### src/rtl/game_ctrl.sv
// Two-player chess-clock controller: turn, pause and flag FSM with a registered output decode.
// Optional macro GAME_CTRL_INCREMENT_EN adds one-cycle increment pulses on each turn handover.
module game_ctrl #(
    parameter int MOVE_W = 8
) (
    input  logic              CLK,
    input  logic              CLR,
    input  logic              CE,
    input  logic              BTN_P1,
    input  logic              BTN_P2,
    input  logic              BTN_PAUSE,
    input  logic              ZERO_P1,
    input  logic              ZERO_P2,
    output logic              SELECT,
    output logic              STOP,
    output logic              LOAD,
    output logic              INC_P1,
    output logic              INC_P2,
    output logic              FLAG_P1,
    output logic              FLAG_P2,
    output logic [MOVE_W-1:0] MOVES,
    output logic [2:0]        STATE
);
    typedef enum logic [2:0] {
        IDLE   = 3'd0,
        RUN_P1 = 3'd1,
        RUN_P2 = 3'd2,
        PAUSED = 3'd3,
        FLAG   = 3'd4
    } state_t;

    state_t            state, state_nxt;
    logic              saved, saved_nxt;
    logic              sel_nxt, stop_nxt, load_nxt, flag_p1_nxt, flag_p2_nxt;
    logic [MOVE_W-1:0] moves_nxt;
    logic              hand_p1, hand_p2;

    // A handover only wins when neither a flag nor a pause outranks it.
    assign hand_p1 = CE && state == RUN_P1 && !ZERO_P1 && !BTN_PAUSE && BTN_P1;
    assign hand_p2 = CE && state == RUN_P2 && !ZERO_P2 && !BTN_PAUSE && BTN_P2;

    always_ff @(posedge CLK) begin
        if (CLR) begin
            state   <= IDLE;
            saved   <= 1'b0;
            SELECT  <= 1'b0;
            STOP    <= 1'b1;
            LOAD    <= 1'b1;
            FLAG_P1 <= 1'b0;
            FLAG_P2 <= 1'b0;
            MOVES   <= '0;
        end else begin
            state   <= state_nxt;
            saved   <= saved_nxt;
            SELECT  <= sel_nxt;
            STOP    <= stop_nxt;
            LOAD    <= load_nxt;
            FLAG_P1 <= flag_p1_nxt;
            FLAG_P2 <= flag_p2_nxt;
            MOVES   <= moves_nxt;
        end
    end

    always_comb begin
        state_nxt = state;
        saved_nxt = saved;
        if (CE) begin
            unique case (state)
                IDLE:   if (BTN_P2) state_nxt = RUN_P1;
                RUN_P1: begin
                    if (ZERO_P1)        state_nxt = FLAG;
                    else if (BTN_PAUSE) begin
                        state_nxt = PAUSED;
                        saved_nxt = 1'b0;
                    end
                    else if (BTN_P1)    state_nxt = RUN_P2;
                end
                RUN_P2: begin
                    if (ZERO_P2)        state_nxt = FLAG;
                    else if (BTN_PAUSE) begin
                        state_nxt = PAUSED;
                        saved_nxt = 1'b1;
                    end
                    else if (BTN_P2)    state_nxt = RUN_P1;
                end
                PAUSED: if (BTN_PAUSE) state_nxt = saved ? RUN_P2 : RUN_P1;
                default: state_nxt = state;
            endcase
        end
    end

    always_comb begin
        sel_nxt     = SELECT;
        stop_nxt    = 1'b1;
        load_nxt    = 1'b0;
        flag_p1_nxt = FLAG_P1 | (CE && state == RUN_P1 && ZERO_P1);
        flag_p2_nxt = FLAG_P2 | (CE && state == RUN_P2 && ZERO_P2);
        moves_nxt   = MOVES;
        if ((hand_p1 || hand_p2) && MOVES != {MOVE_W{1'b1}})
            moves_nxt = MOVES + MOVE_W'(1);
        case (state_nxt)
            IDLE: begin
                sel_nxt  = 1'b0;
                load_nxt = 1'b1;
            end
            RUN_P1: begin
                sel_nxt  = 1'b0;
                stop_nxt = 1'b0;
            end
            RUN_P2: begin
                sel_nxt  = 1'b1;
                stop_nxt = 1'b0;
            end
            default: ;
        endcase
    end

`ifdef GAME_CTRL_INCREMENT_EN
    always_ff @(posedge CLK) begin
        if (CLR) begin
            INC_P1 <= 1'b0;
            INC_P2 <= 1'b0;
        end else begin
            INC_P1 <= hand_p1;
            INC_P2 <= hand_p2;
        end
    end
`else
    assign INC_P1 = 1'b0;
    assign INC_P2 = 1'b0;
`endif

    assign STATE = state;
endmodule

### config.mk
export PLATFORM = ihp-sg13g2
export DESIGN_NAME = game_ctrl
export DESIGN_NICKNAME = d
export VERILOG_FILES = /design/src/rtl/game_ctrl.sv
export SDC_FILE = /design/constraint.sdc
export NUM_CORES = 1
export LEC_CHECK = 0
export CAP_MARGIN = 25
export CORE_ASPECT_RATIO = 1.4
export CORE_MARGIN = 22
export CORE_UTILIZATION = 30
export DETAILED_ROUTE_END_ITERATION = 12
export DONT_BUFFER_PORTS = 1
export PLACE_DENSITY = 0.53
export SETUP_SLACK_MARGIN = 0.1
export SLEW_MARGIN = 0
export SYNTH_ARGS = -nofsm -noshare
export SYNTH_HDL_FRONTEND = slang
export SYNTH_SLANG_ARGS = --single-unit
export TNS_END_PERCENT = 10
### constraint.sdc
create_clock -name CLK -period 2.35 [get_ports CLK]
set_input_delay 0.47 -clock CLK [delete_from_list [all_inputs] [get_ports CLK]]
set_output_delay 0.47 -clock CLK [all_outputs]
set_load 0.05 [all_outputs]
Word level (Yosys, flattened, before mapping) --
Index checks and enable logic that the tools add are counted.
Storage, ports and cells: bits of input ports 8, logic and storage cells 61, flip-flop bits (word level) 17, output and inout bits 18
Operators by class: multiplexer cells 18, add/sub/neg operators 1, reductions and logical operators 22, bitwise gates (word level) 2, equality and inequality tests 10
Operator list (count):
- $mux 3 | 8
- $pmux 3 s4 | 1
- $logic_and 1x1->1 | 11
- $eq 3x2->1 const B | 3
- $add 8x1->8 const B | 1
- $ne 2x2->1 const B | 4
- $ne 8x8->1 const B | 1
- $eq 3x1->1 const B | 2
- $logic_not 3->1 | 2
- $mux 1 | 6
- $reduce_and 6->1 | 1
- $pmux 1 s2 | 2
- $reduce_bool 2->1 | 2
- $reduce_or 2->1 | 2
- $logic_not 1->1 | 3
- $mux 2 | 1
- $or 1x1->1 | 2
- $logic_or 1x1->1 | 1

Logic depth before layout (Yosys ltp) --
Gate-level depths: netlist of the first run.
word-level depth 8, depth in mapped cells 7, mapped depth without buffers 5

Worst setup path after synthesis of the first run --
Ideal clock, no wire load.
kind input to register, start point in ZERO_P2, end point reg MOVES[4], setup time 0.126 ns, data arrival time 1.158 ns, cell stages on the path 6, buffers on the path 1, required time 2.224 ns, slack 1.066 ns, cell sequence nand2b_2 nand3b_1 a21o_1 buf_4 or3_1 a21oi_1
Between the ends: word-level cells in the longest chain between the ends 6
RTL lines:
- start, declared | RTL line 13 | input logic ZERO_P2,
- $logic_not 1->1 | RTL line 40 | assign hand_p2 = CE && state == RUN_P2 && !ZERO_P2 && !BTN_PAUSE && BTN_P2;
- $logic_and 1x1->1 (3 in series) | RTL line 40
- $logic_or 1x1->1 | RTL line 99 | if ((hand_p1 || hand_p2) && MOVES != {MOVE_W{1'b1}})
- $logic_and 1x1->1 | RTL line 99
- end signal, assigned | RTL line 60 | MOVES <= moves_nxt;
- end, declared | RTL line 21 | output logic [MOVE_W-1:0] MOVES,
No other way between the ends. A chain may end at the register's enable or synchronous reset.

Worst setup path in the final report of the first run --
start point reg state[0], in the netlist STATE[0], end point reg MOVES[5]
Between the ends: word-level cells in the longest chain between the ends 7, elaborated cells between the ends (all ways) 12
RTL lines:
- start, declared | RTL line 32 | state_t state, state_nxt;
- start signal, assigned | RTL line 53 | state <= state_nxt;
- $eq 3x1->1 or $eq 3x2->1 (tied branches) | RTL line 39, 40
- $logic_and 1x1->1 (on tied branches) (4 in series) | RTL line 39, 40
- $logic_or 1x1->1 (*) | RTL line 99
- $logic_and 1x1->1 (*) | RTL line 99
Mark *: on every way between the ends. The rest lies on a longest branch, timed or not.

==> impl_metrics.yaml, run 1 <==
finish:
  num-nets-final: 142
  design_area_mm2: 0.00194
  regArea_um2: 833
  multi_input_area_um2: 833
  n_fill_cell: 388
  area_growth_pct: 9.41
  diodes: 0
  drive_gt1_frac: 0.0815
global_route:
  grt_pass1_wl_um: 5100
  grt_pass1_vias: 755
  track_usage: 0.0334
  grt-ovfl-total: 0
  grt_max_degree: 17
  antenna_found_initial: 0
timing:
  setup_tns_ns: 0
  min_period_ns: 1.40
  rsz0062_at_grt: "false"
  finalHoldViolCount: 0
  setup_violations: 0
  worst_pin_slew_ns: 0.337
  clock.fmax_ghz: 0.715
  fin_crit_sh: 0.595
  drv_slew: 0
  skew_ns: 0.00723
  slew_headroom: 0.866
  drv_fanout: 0
placed_design:
  portBuffers: 0
  dpl.hpwl_um: 2670
  place_area_mm2: 0.00185
  place_congestion: 0.502
critical_path:
  cp_slowest_cell: "dfrbpq_1"
  crit_path_end_kind: "flop"
  crit_start: "STATE[0]$_SDFF_PP0_"
  slowest_delay_ns: 0.33
  worstPathArrival_ns: 1.47
  crit_top_cell: "or3_1"
  path_max_fanout: 8
  cp_cell_sequence: "buf_1, nand2b_2, or3_1, a21o_1, or3_1, a21oi_1"
  r2r_start: "STATE[0]$_SDFF_PP0_"
  worst-path-buf-inv: 1
  cp.required_ns: 2.42
  path_delay_family: "simple AND/OR/NAND/NOR gates"
  cp-start-kind: "flop"
  crit_type: "flop to flop"
yosys:
  ys_types: 31
  syn_area_per_cell_um2: 15.7
  synth_cells: 113
  synth_warnings: 1
  synth_flop_cell: "dfrbpq_1"
  ys_ff_latch: 17
  syn_area_mm2: 0.00177
  ys_seq_area_frac: 0.469
clocking:
  cts_buffer_depth: 2
  htreeDepth: 2
  cts_setup_buffers: 0
  clkTransAtPathRegs_ns: 0.04
  cts_tree: "done"
  cts_resized: 0
  cts_root_buf: "buf_4"
  clk_latency_ns: 0.19
  cts-buffers-inserted: 5
  clock_sinks: 17
  cts_hold_buf: 0
floorplan:
  tap_cells: 0
  die_y_um: 135
  coreArea_mm2: 0.00563
  die-area_mm2: 0.0147
  num_rows: 23
  die_w_um: 109
  start_util: 0.315
  io_pins: 26
status:
  status: "finished clean"
route:
  avgRoutedWirePerCell_um: 24.7
  drc: 0
  dr_total_vias: 774
  drtIter0Drc: 19
  viasPerCell: 5.73
  drt_wl_total_um: 3340
  ant_nets: 0
  firstDrtPassIters: 4
power_and_ir_drop:
  p_leak_uw: 0.231
  vdd_ir_drop_max_mv: 2.44
  p_per_area_mw_per_mm2: 311
worst_hold_path:
  hp-start: "saved$_SDFFE_PP0P_"
  holdCritPathClass: "flop to flop"
job:
  drv_cap: 0
[per-stage QoR]
stage | setup slack [ns] | instances | total power (µW) | hold WS [ns] | util
2_1_floorplan | 1.07 | 130 | 452 | 0.288 | -
3_3_place_gp | 0.954 | 127 | 454 | 0.304 | 0.329
3_5_place_dp | 0.956 | 127 | 454 | 0.306 | 0.329
4_1_cts | 0.953 | 135 | 608 | 0.317 | 0.345
5_1_grt | 0.868 | 135 | 624 | 0.321 | 0.345
6_report | 0.951 | 135 | 603 | 0.312 | 0.345
[synthesized netlist by cell type, drive strengths merged (3+ instances only)]
cell | n | area [µm²]
a21oi | 11 | 105
a221oi | 3 | 43.5
and2 | 4 | 36.3
buf | 5 | 59.9
dfrbpq | 17 | 833
inv | 6 | 34.5
nand2 | 6 | 43.5
nand2b | 7 | 79.8
nand3 | 5 | 45.4
nand3b | 3 | 38.1
nor2 | 11 | 79.8
nor2b | 4 | 39.9
nor3 | 6 | 54.4
o21ai | 9 | 81.6
or3 | 3 | 38.1
[state kept, by name, indices dropped and copies added (netlist names)]
| register | count |
|---|---|
| FLAG_P2 | 1 |
| SELECT | 1 |
| STOP | 1 |
| MOVES | 8 |
| LOAD | 1 |
| STATE | 3 |
| saved | 1 |
| FLAG_P1 | 1 |
[final cells by class]
class                           instances  share of cell area
Sequential cell                        17               0.429
Multi-Input combinational cell         83               0.429
Tie cell                               19              0.0710
Clock buffer                            5              0.0374
Inverter                                6              0.0178
Clock inverter                          3             0.00841
Timing Repair Buffer                    2             0.00748
[path summary, 6_finish.rpt]
kind                                end  slack [ns]  cells past startpoint
setup / recovery  MOVES[5]$_SDFFE_PP0P_        0.95                      6
hold reg to reg      saved$_SDFFE_PP0P_        0.31                      2
setup reg to reg  MOVES[5]$_SDFFE_PP0P_        0.95                      6
hold / removal       saved$_SDFFE_PP0P_        0.31                      2
[report_power, final]
group	internal [µW]	switching [µW]
clock	81.9	71.1
sequential	398	17.1
combinational	12.5	21.9
total	493	110
[placed cells by master, fill, tap and decap left out, drive strengths merged, types with 2 or more instances in the layout]
master,n
nand3,5
tielo,2
nand3b,3
nand2,6
a21o,2
buf,7
nor3,6
nand2b,7
dfrbpq,17
and4,2
nand4,2
nor2,11
a21oi,11
tiehi,17
inv,9
o21ai,9
and2,4
or3,3
nor2b,4
a221oi,3
[cells by family after synthesis]
family / after synthesis / share of synthesized area
and+or+nand+nor: 56 / 0.307
AOI/OAI and AO/OA: 25 / 0.144
DFF: 17 / 0.469
buffers and inverters: 11 / 0.0532
other: 2 / 0.00818
xor gates and xnor gates: 1 / 0.00818
muxes: 1 / 0.0102
[per-layer routing]
layer,global-route usage,vias up,share of wire,wire [µm]
Metal1,-,431,-,-
Metal2,0.0874,339,0.57,1920
Metal3,0.0515,4,0.42,1410
Metal4,0,0,0.0033,11
Metal5,0,-,0,0
[worst register-to-register path, stage by stage (launching register included)]
cell and delay (ns):
dfrbpq_1 0.33, buf_1 0.23, nand2b_2 0.09, or3_1 0.19
a21o_1 0.20, or3_1 0.17, a21oi_1 0.07
(Power assumes the default switching activity.)
==> run 2: changes to the inputs <==
==> constraint.sdc (replaced) <==
create_clock -name CLK -period 1.4 [get_ports CLK]
set_input_delay 0.28 -clock CLK [delete_from_list [all_inputs] [get_ports CLK]]
set_output_delay 0.28 -clock CLK [all_outputs]
set_load 0.05 [all_outputs]
==> run 2 against run 1 <==
Combinational power grew 100%. Clock-buffer cell count is the same. Register-to-register slack lost 0.73 ns. Sequential power grew 66%. Total power grew 68%. Critical endpoint unchanged. Sequential cell count is the same. Global-route usage grew 0.29 points. Fmax grew 19%.
==> impl_metrics.yaml, run 2 (synthesis results as in run 1) <==
timing:
  clock.fmax_ghz: 0.851
  min_period_ns: 1.18
  finalHoldViolCount: 0
  drv_fanout: 0
  setup_tns_ns: 0
  rsz0062_at_grt: "false"
  worst_pin_slew_ns: 0.339
  setup_violations: 0
  hold_ws_ns: 0.142
  slew_headroom: 0.865
  fin_crit_sh: 0.840
  skew_ns: 0.00518
  drv_slew: 0
floorplan:
  coreArea_mm2: 0.00563
  die_y_um: 135
  io_pins: 26
  num_rows: 23
  tap_cells: 0
  start_util: 0.315
  die_w_um: 109
  die-area_mm2: 0.0147
critical_path:
  worstPathArrival_ns: 1.24
  r2r_start: "STATE[1]$_SDFF_PP0_"
  cp_cell_sequence: "buf_2, nand2b_2, or3_1, a21o_2, or3_1, a21oi_1"
  crit_type: "flop to flop"
  path_max_fanout: 7
  cp-start-kind: "flop"
  r2r-end: "MOVES[5]$_SDFFE_PP0P_"
  cp.required_ns: 1.47
  cp_slowest_cell: "dfrbpq_1"
  slowest_delay_ns: 0.19
  crit_path_end_kind: "flop"
  worstRegToRegCells: 6
  crit_top_cell: "or3_1"
  r2r_setup_slack_ns: 0.22
placed_design:
  dpl.hpwl_um: 2880
  place_congestion: 0.510
  portBuffers: 0
  placed_cells: 138
status:
  status: "finished clean"
route:
  drt_wl_total_um: 3580
  viasPerCell: 5.79
  firstDrtPassIters: 4
  ant_nets: 0
  dr_total_vias: 874
  drtIter0Drc: 12
  avgRoutedWirePerCell_um: 23.7
  drc: 0
finish:
  num-nets-final: 158
  largest_reg_flops: 8
  final_util: 0.366
  instances_no_fill: 151
  area_growth_pct: 16.2
  layout_common_cells: "dfrbpq_1 (17), tiehi (17), buf_1 (17), nor2_1 (11), a21oi_1 (10)"
  n_fill_cell: 385
  top_register: "MOVES"
  drive_gt1_frac: 0.0861
  diodes: 0
clocking:
  clk_latency_ns: 0.19
  cts_tree: "done"
  clock_sinks: 17
  clkTransAtPathRegs_ns: 0.04
  cts_root_buf: "buf_4"
  htreeDepth: 2
  cts_buffer_depth: 2
  cts_hold_buf: 0
  cts-buffers-inserted: 5
power_and_ir_drop:
  vdd_ir_drop_max_mv: 2.44
  p_per_area_mw_per_mm2: 491
  p_leak_uw: 0.225
worst_hold_path:
  min_to: "MOVES[4]$_SDFFE_PP0P_"
  hold_depth: 1
  holdCritPathClass: "input pin to flop"
  hp-start: "CLR"
global_route:
  grt_pass1_vias: 900
  grt_max_degree: 17
  grt-ovfl-total: 0
  track_usage: 0.0363
  grt_pass1_wl_um: 5600
  antenna_found_initial: 0
job:
  drv_cap: 0
==> run 2: cell types whose count changed in the layout (fill, tap and decap cells not counted), sizes merged <==
cell and delta:
buf +16
==> run 2: critical path, delay by kind of cell, from the launching register on <==
family / cells / cell delay [ns]
AND/OR/NAND/NOR: 3 / 0.48
flip-flops: 1 / 0.19
buffers and inverters: 1 / 0.11
AO/OA/AOI/OAI: 2 / 0.26
==> run 2: metrics by stage <==
stage | instance area (µm²) | total power (µW) | worst slack, ns
global route | 2060 | 1050 | 0.141
global placement | 1930 | 764 | 0.200
finish | 2060 | 1010 | 0.224
floorplan | 1900 | 758 | 0.181
CTS | 2020 | 1020 | 0.158
detailed placement | 1930 | 765 | 0.173
==> run 2: cell type report <==
cell class / count / area, µm² / area share
multi-input cells: 83 / 835 / 0.405
inverters: 6 / 34.5 / 0.0167
clock inverters: 3 / 16.3 / 0.00792
flip-flops and latches: 17 / 833 / 0.404
tie cells: 19 / 138 / 0.0669
clock buffers: 5 / 72.6 / 0.0352
repair buffers: 18 / 132 / 0.0643
==> run 2: worst max-delay path by stage <==
stage / start / endpoint / slack, ns / cells past startpoint
2_1_floorplan: STATE[0]$_SDFF_PP0_ / MOVES[4]$_SDFFE_PP0P_ / 0.18 / 7
3_3_place_gp: STATE[1]$_SDFF_PP0_ / MOVES[3]$_SDFFE_PP0P_ / 0.20 / 6
3_5_place_dp: STATE[1]$_SDFF_PP0_ / MOVES[3]$_SDFFE_PP0P_ / 0.17 / 6
4_1_cts: STATE[1]$_SDFF_PP0_ / MOVES[3]$_SDFFE_PP0P_ / 0.16 / 6
5_1_grt: STATE[1]$_SDFF_PP0_ / MOVES[3]$_SDFFE_PP0P_ / 0.14 / 6
6_report: STATE[1]$_SDFF_PP0_ / MOVES[5]$_SDFFE_PP0P_ / 0.22 / 6
==> run 2: repair_timing <==
item	CTS	global route
endpoints found under the setup margin	0	5
setup buffers	0	5
gates resized for setup	0	2
==> run 2: routing by layer <==
metal | global-route usage | vias up | wire, µm
Metal4 | 0.00271 | 0 | 127
Metal3 | 0.0520 | 20 | 1470
Metal5 | 0 | - | 0
Metal1 | - | 462 | -
Metal2 | 0.0979 | 392 | 1980
==> run 2: report_power, final <==
| part | internal, µW | switching (µW) | total (µW) |
|---|---|---|---|
| logic | 23.5 | 45.4 | 68.9 |
| clock network | 137 | 116 | 254 |
| registers | 669 | 21.7 | 690 |
==> run 3: changes to the inputs <==
--- a/config.mk
+++ b/config.mk
@@ -11,7 +11,7 @@
 export CORE_UTILIZATION = 30
 export DETAILED_ROUTE_END_ITERATION = 12
 export DONT_BUFFER_PORTS = 1
-export PLACE_DENSITY = 0.53
+export PLACE_DENSITY = 0.55
 export SETUP_SLACK_MARGIN = 0.1
 export SLEW_MARGIN = 0
 export SYNTH_ARGS = -nofsm -noshare
==> constraint.sdc (replaced) <==
create_clock -name CLK -period 1 [get_ports CLK]
set_input_delay 0.2 -clock CLK [delete_from_list [all_inputs] [get_ports CLK]]
set_output_delay 0.2 -clock CLK [all_outputs]
set_load 0.05 [all_outputs]
==> run 3 against run 2 <==
The run now ends with negative setup slack unresolved. Register-to-register slack worse by 0.27 ns. Combinational power rose by 89%. Non-clock buffer count up 24. Fmax rose by 12%. Wire length is 13% higher. Die area stayed put. Final cell count grew 16%. Critical endpoint unchanged. Largest power group unchanged.
==> impl_metrics.yaml, run 3 (synthesis results as in run 1) <==
finish:
  final_common_cell: "buf_1"
  layout_common_cells: "buf_1 (29), tiehi (17), buf_2 (11), dfrbpq_1 (10)"
  top_register: "MOVES"
  largest_reg_flops: 8
  multi_input_area_um2: 873
  regArea_um2: 846
  drive_gt1_frac: 0.223
  num-nets-final: 182
  design_area_mm2: 0.00234
  n_fill_cell: 387
  diodes: 0
  area_growth_pct: 31.7
route:
  viasPerCell: 5.48
  drt_wl_total_um: 4040
  dr_total_vias: 959
  wl_metal2_um: 2360
  ant_nets: 0
  routed-wl-metal4_um: 94
  avgRoutedWirePerCell_um: 23.1
  drtIter0Drc: 50
  firstDrtPassIters: 4
  metal3WireLength_um: 1580
  drc: 0
power_and_ir_drop:
  netSwitchingPower_uw: 270
  internal_power_uw: 1180
  pwr-share-clk: 0.246
  vdd_ir_drop_max_mv: 5.01
  p_comb_frac: 0.089
  share_seq_of_total_power: 0.665
  total_power_uw: 1450
  p_leak_uw: 0.209
  p_per_area_mw_per_mm2: 622
  swShare: 0.186
global_route:
  grt_pass1_vias: 903
  grt-ovfl-total: 0
  grt_pass1_wl_um: 5900
  track_usage: 0.0384
  antenna_found_initial: 0
  grt_max_degree: 17
floorplan:
  io_pins: 26
  die_w_um: 109
  die-area_mm2: 0.0147
  num_rows: 23
  start_util: 0.315
  coreArea_mm2: 0.00563
  tap_cells: 0
  die_y_um: 135
clocking:
  cts_root_buf: "buf_4"
  clkTransAtPathRegs_ns: 0.04
  htreeDepth: 2
  clk_latency_ns: 0.18
  cts-buffers-inserted: 5
  cts_tree: "done"
  cts_buffer_depth: 2
  cts_hold_buf: 0
  clock_sinks: 17
timing:
  worst_pin_slew_ns: 0.274
  hold_ws_ns: 0.0614
  fin_crit_sh: 1.05
  rsz0062_at_grt: "true"
  slew_headroom: 0.891
  min_period_ns: 1.05
  finalHoldViolCount: 0
  drv_fanout: 0
  drv_slew: 0
  setup_violations: 11
  clock.fmax_ghz: 0.954
  layout_setup_ws_ns: -0.0487
  skew_ns: 0.000806
placed_design:
  portBuffers: 0
  dpl.hpwl_um: 3080
  place_area_mm2: 0.00210
  pre_cts_ws_ns: -0.0557
  place_congestion: 0.511
job:
  drv_cap: 0
critical_path:
  crit_type: "flop to flop"
  cp-start-kind: "flop"
  cp.required_ns: 1.07
  crit_path_end_kind: "flop"
  path_max_fanout: 6
  worstPathArrival_ns: 1.12
worst_hold_path:
  holdCritPathClass: "input pin to flop"
status:
  status: "finished, violations left"
  violations: "negative setup slack"
[run 3: layout make-up]
type	count	area share
multi-input combinational	83	0.373
sequential	17	0.362
timing repair buffer	42	0.153
tie	19	0.0590
clock buffer	5	0.0311
inverter	6	0.0148
clock inverter	3	0.00699
[run 3: final timing paths]
check	from	end	slack, ns	cells past startpoint
max reg2reg	STATE[1]$_SDFF_PP0_	MOVES[5]$_SDFFE_PP0P_	-0.05	5
min	CLR	MOVES[5]$_SDFFE_PP0P_	0.06	1
max	STATE[1]$_SDFF_PP0_	MOVES[5]$_SDFFE_PP0P_	-0.05	5
min reg2reg	SELECT$_SDFFE_PP0P_	SELECT$_SDFFE_PP0P_	0.31	2
[run 3: power groups by stage]
stage               registers [µW]  logic (µW)  clock network (µW)
floorplan                      986        78.1                   0
global placement               977         110                   0
detailed placement             977         112                   0
CTS                            966         118                 373
global route                   966         141                 398
finish                         966         130                 357
[run 3: per-layer routing]
metal,part of all wire,up-vias,global-route usage
Metal1,-,513,-
Metal4,0.023,0,0
Metal5,0,-,0
Metal3,0.39,26,0.0544
Metal2,0.58,420,0.107
[run 3: timing repair]
item,in CTS,in global routing
gates resized for setup,6,14
pin swaps,10,11
setup endpoints to repair,14,18
setup buffers,5,3
[run 3: through the flow]
step	cells	util	TNS (ns)
2_1_floorplan	130	-	-0.617
3_3_place_gp	159	0.374	-0.0967
3_5_place_dp	159	0.374	-0.274
4_1_cts	172	0.401	-0.126
5_1_grt	175	0.415	-0.995
6_report	175	0.415	-0.286
[run 3: critical path, cell delays in order (launching register included)]
cell	delay (ns)
dfrbpq_2	0.22
nand2b_2	0.12
or3_1	0.19
a21o_2	0.19
or3_1	0.15
a21oi_2	0.07
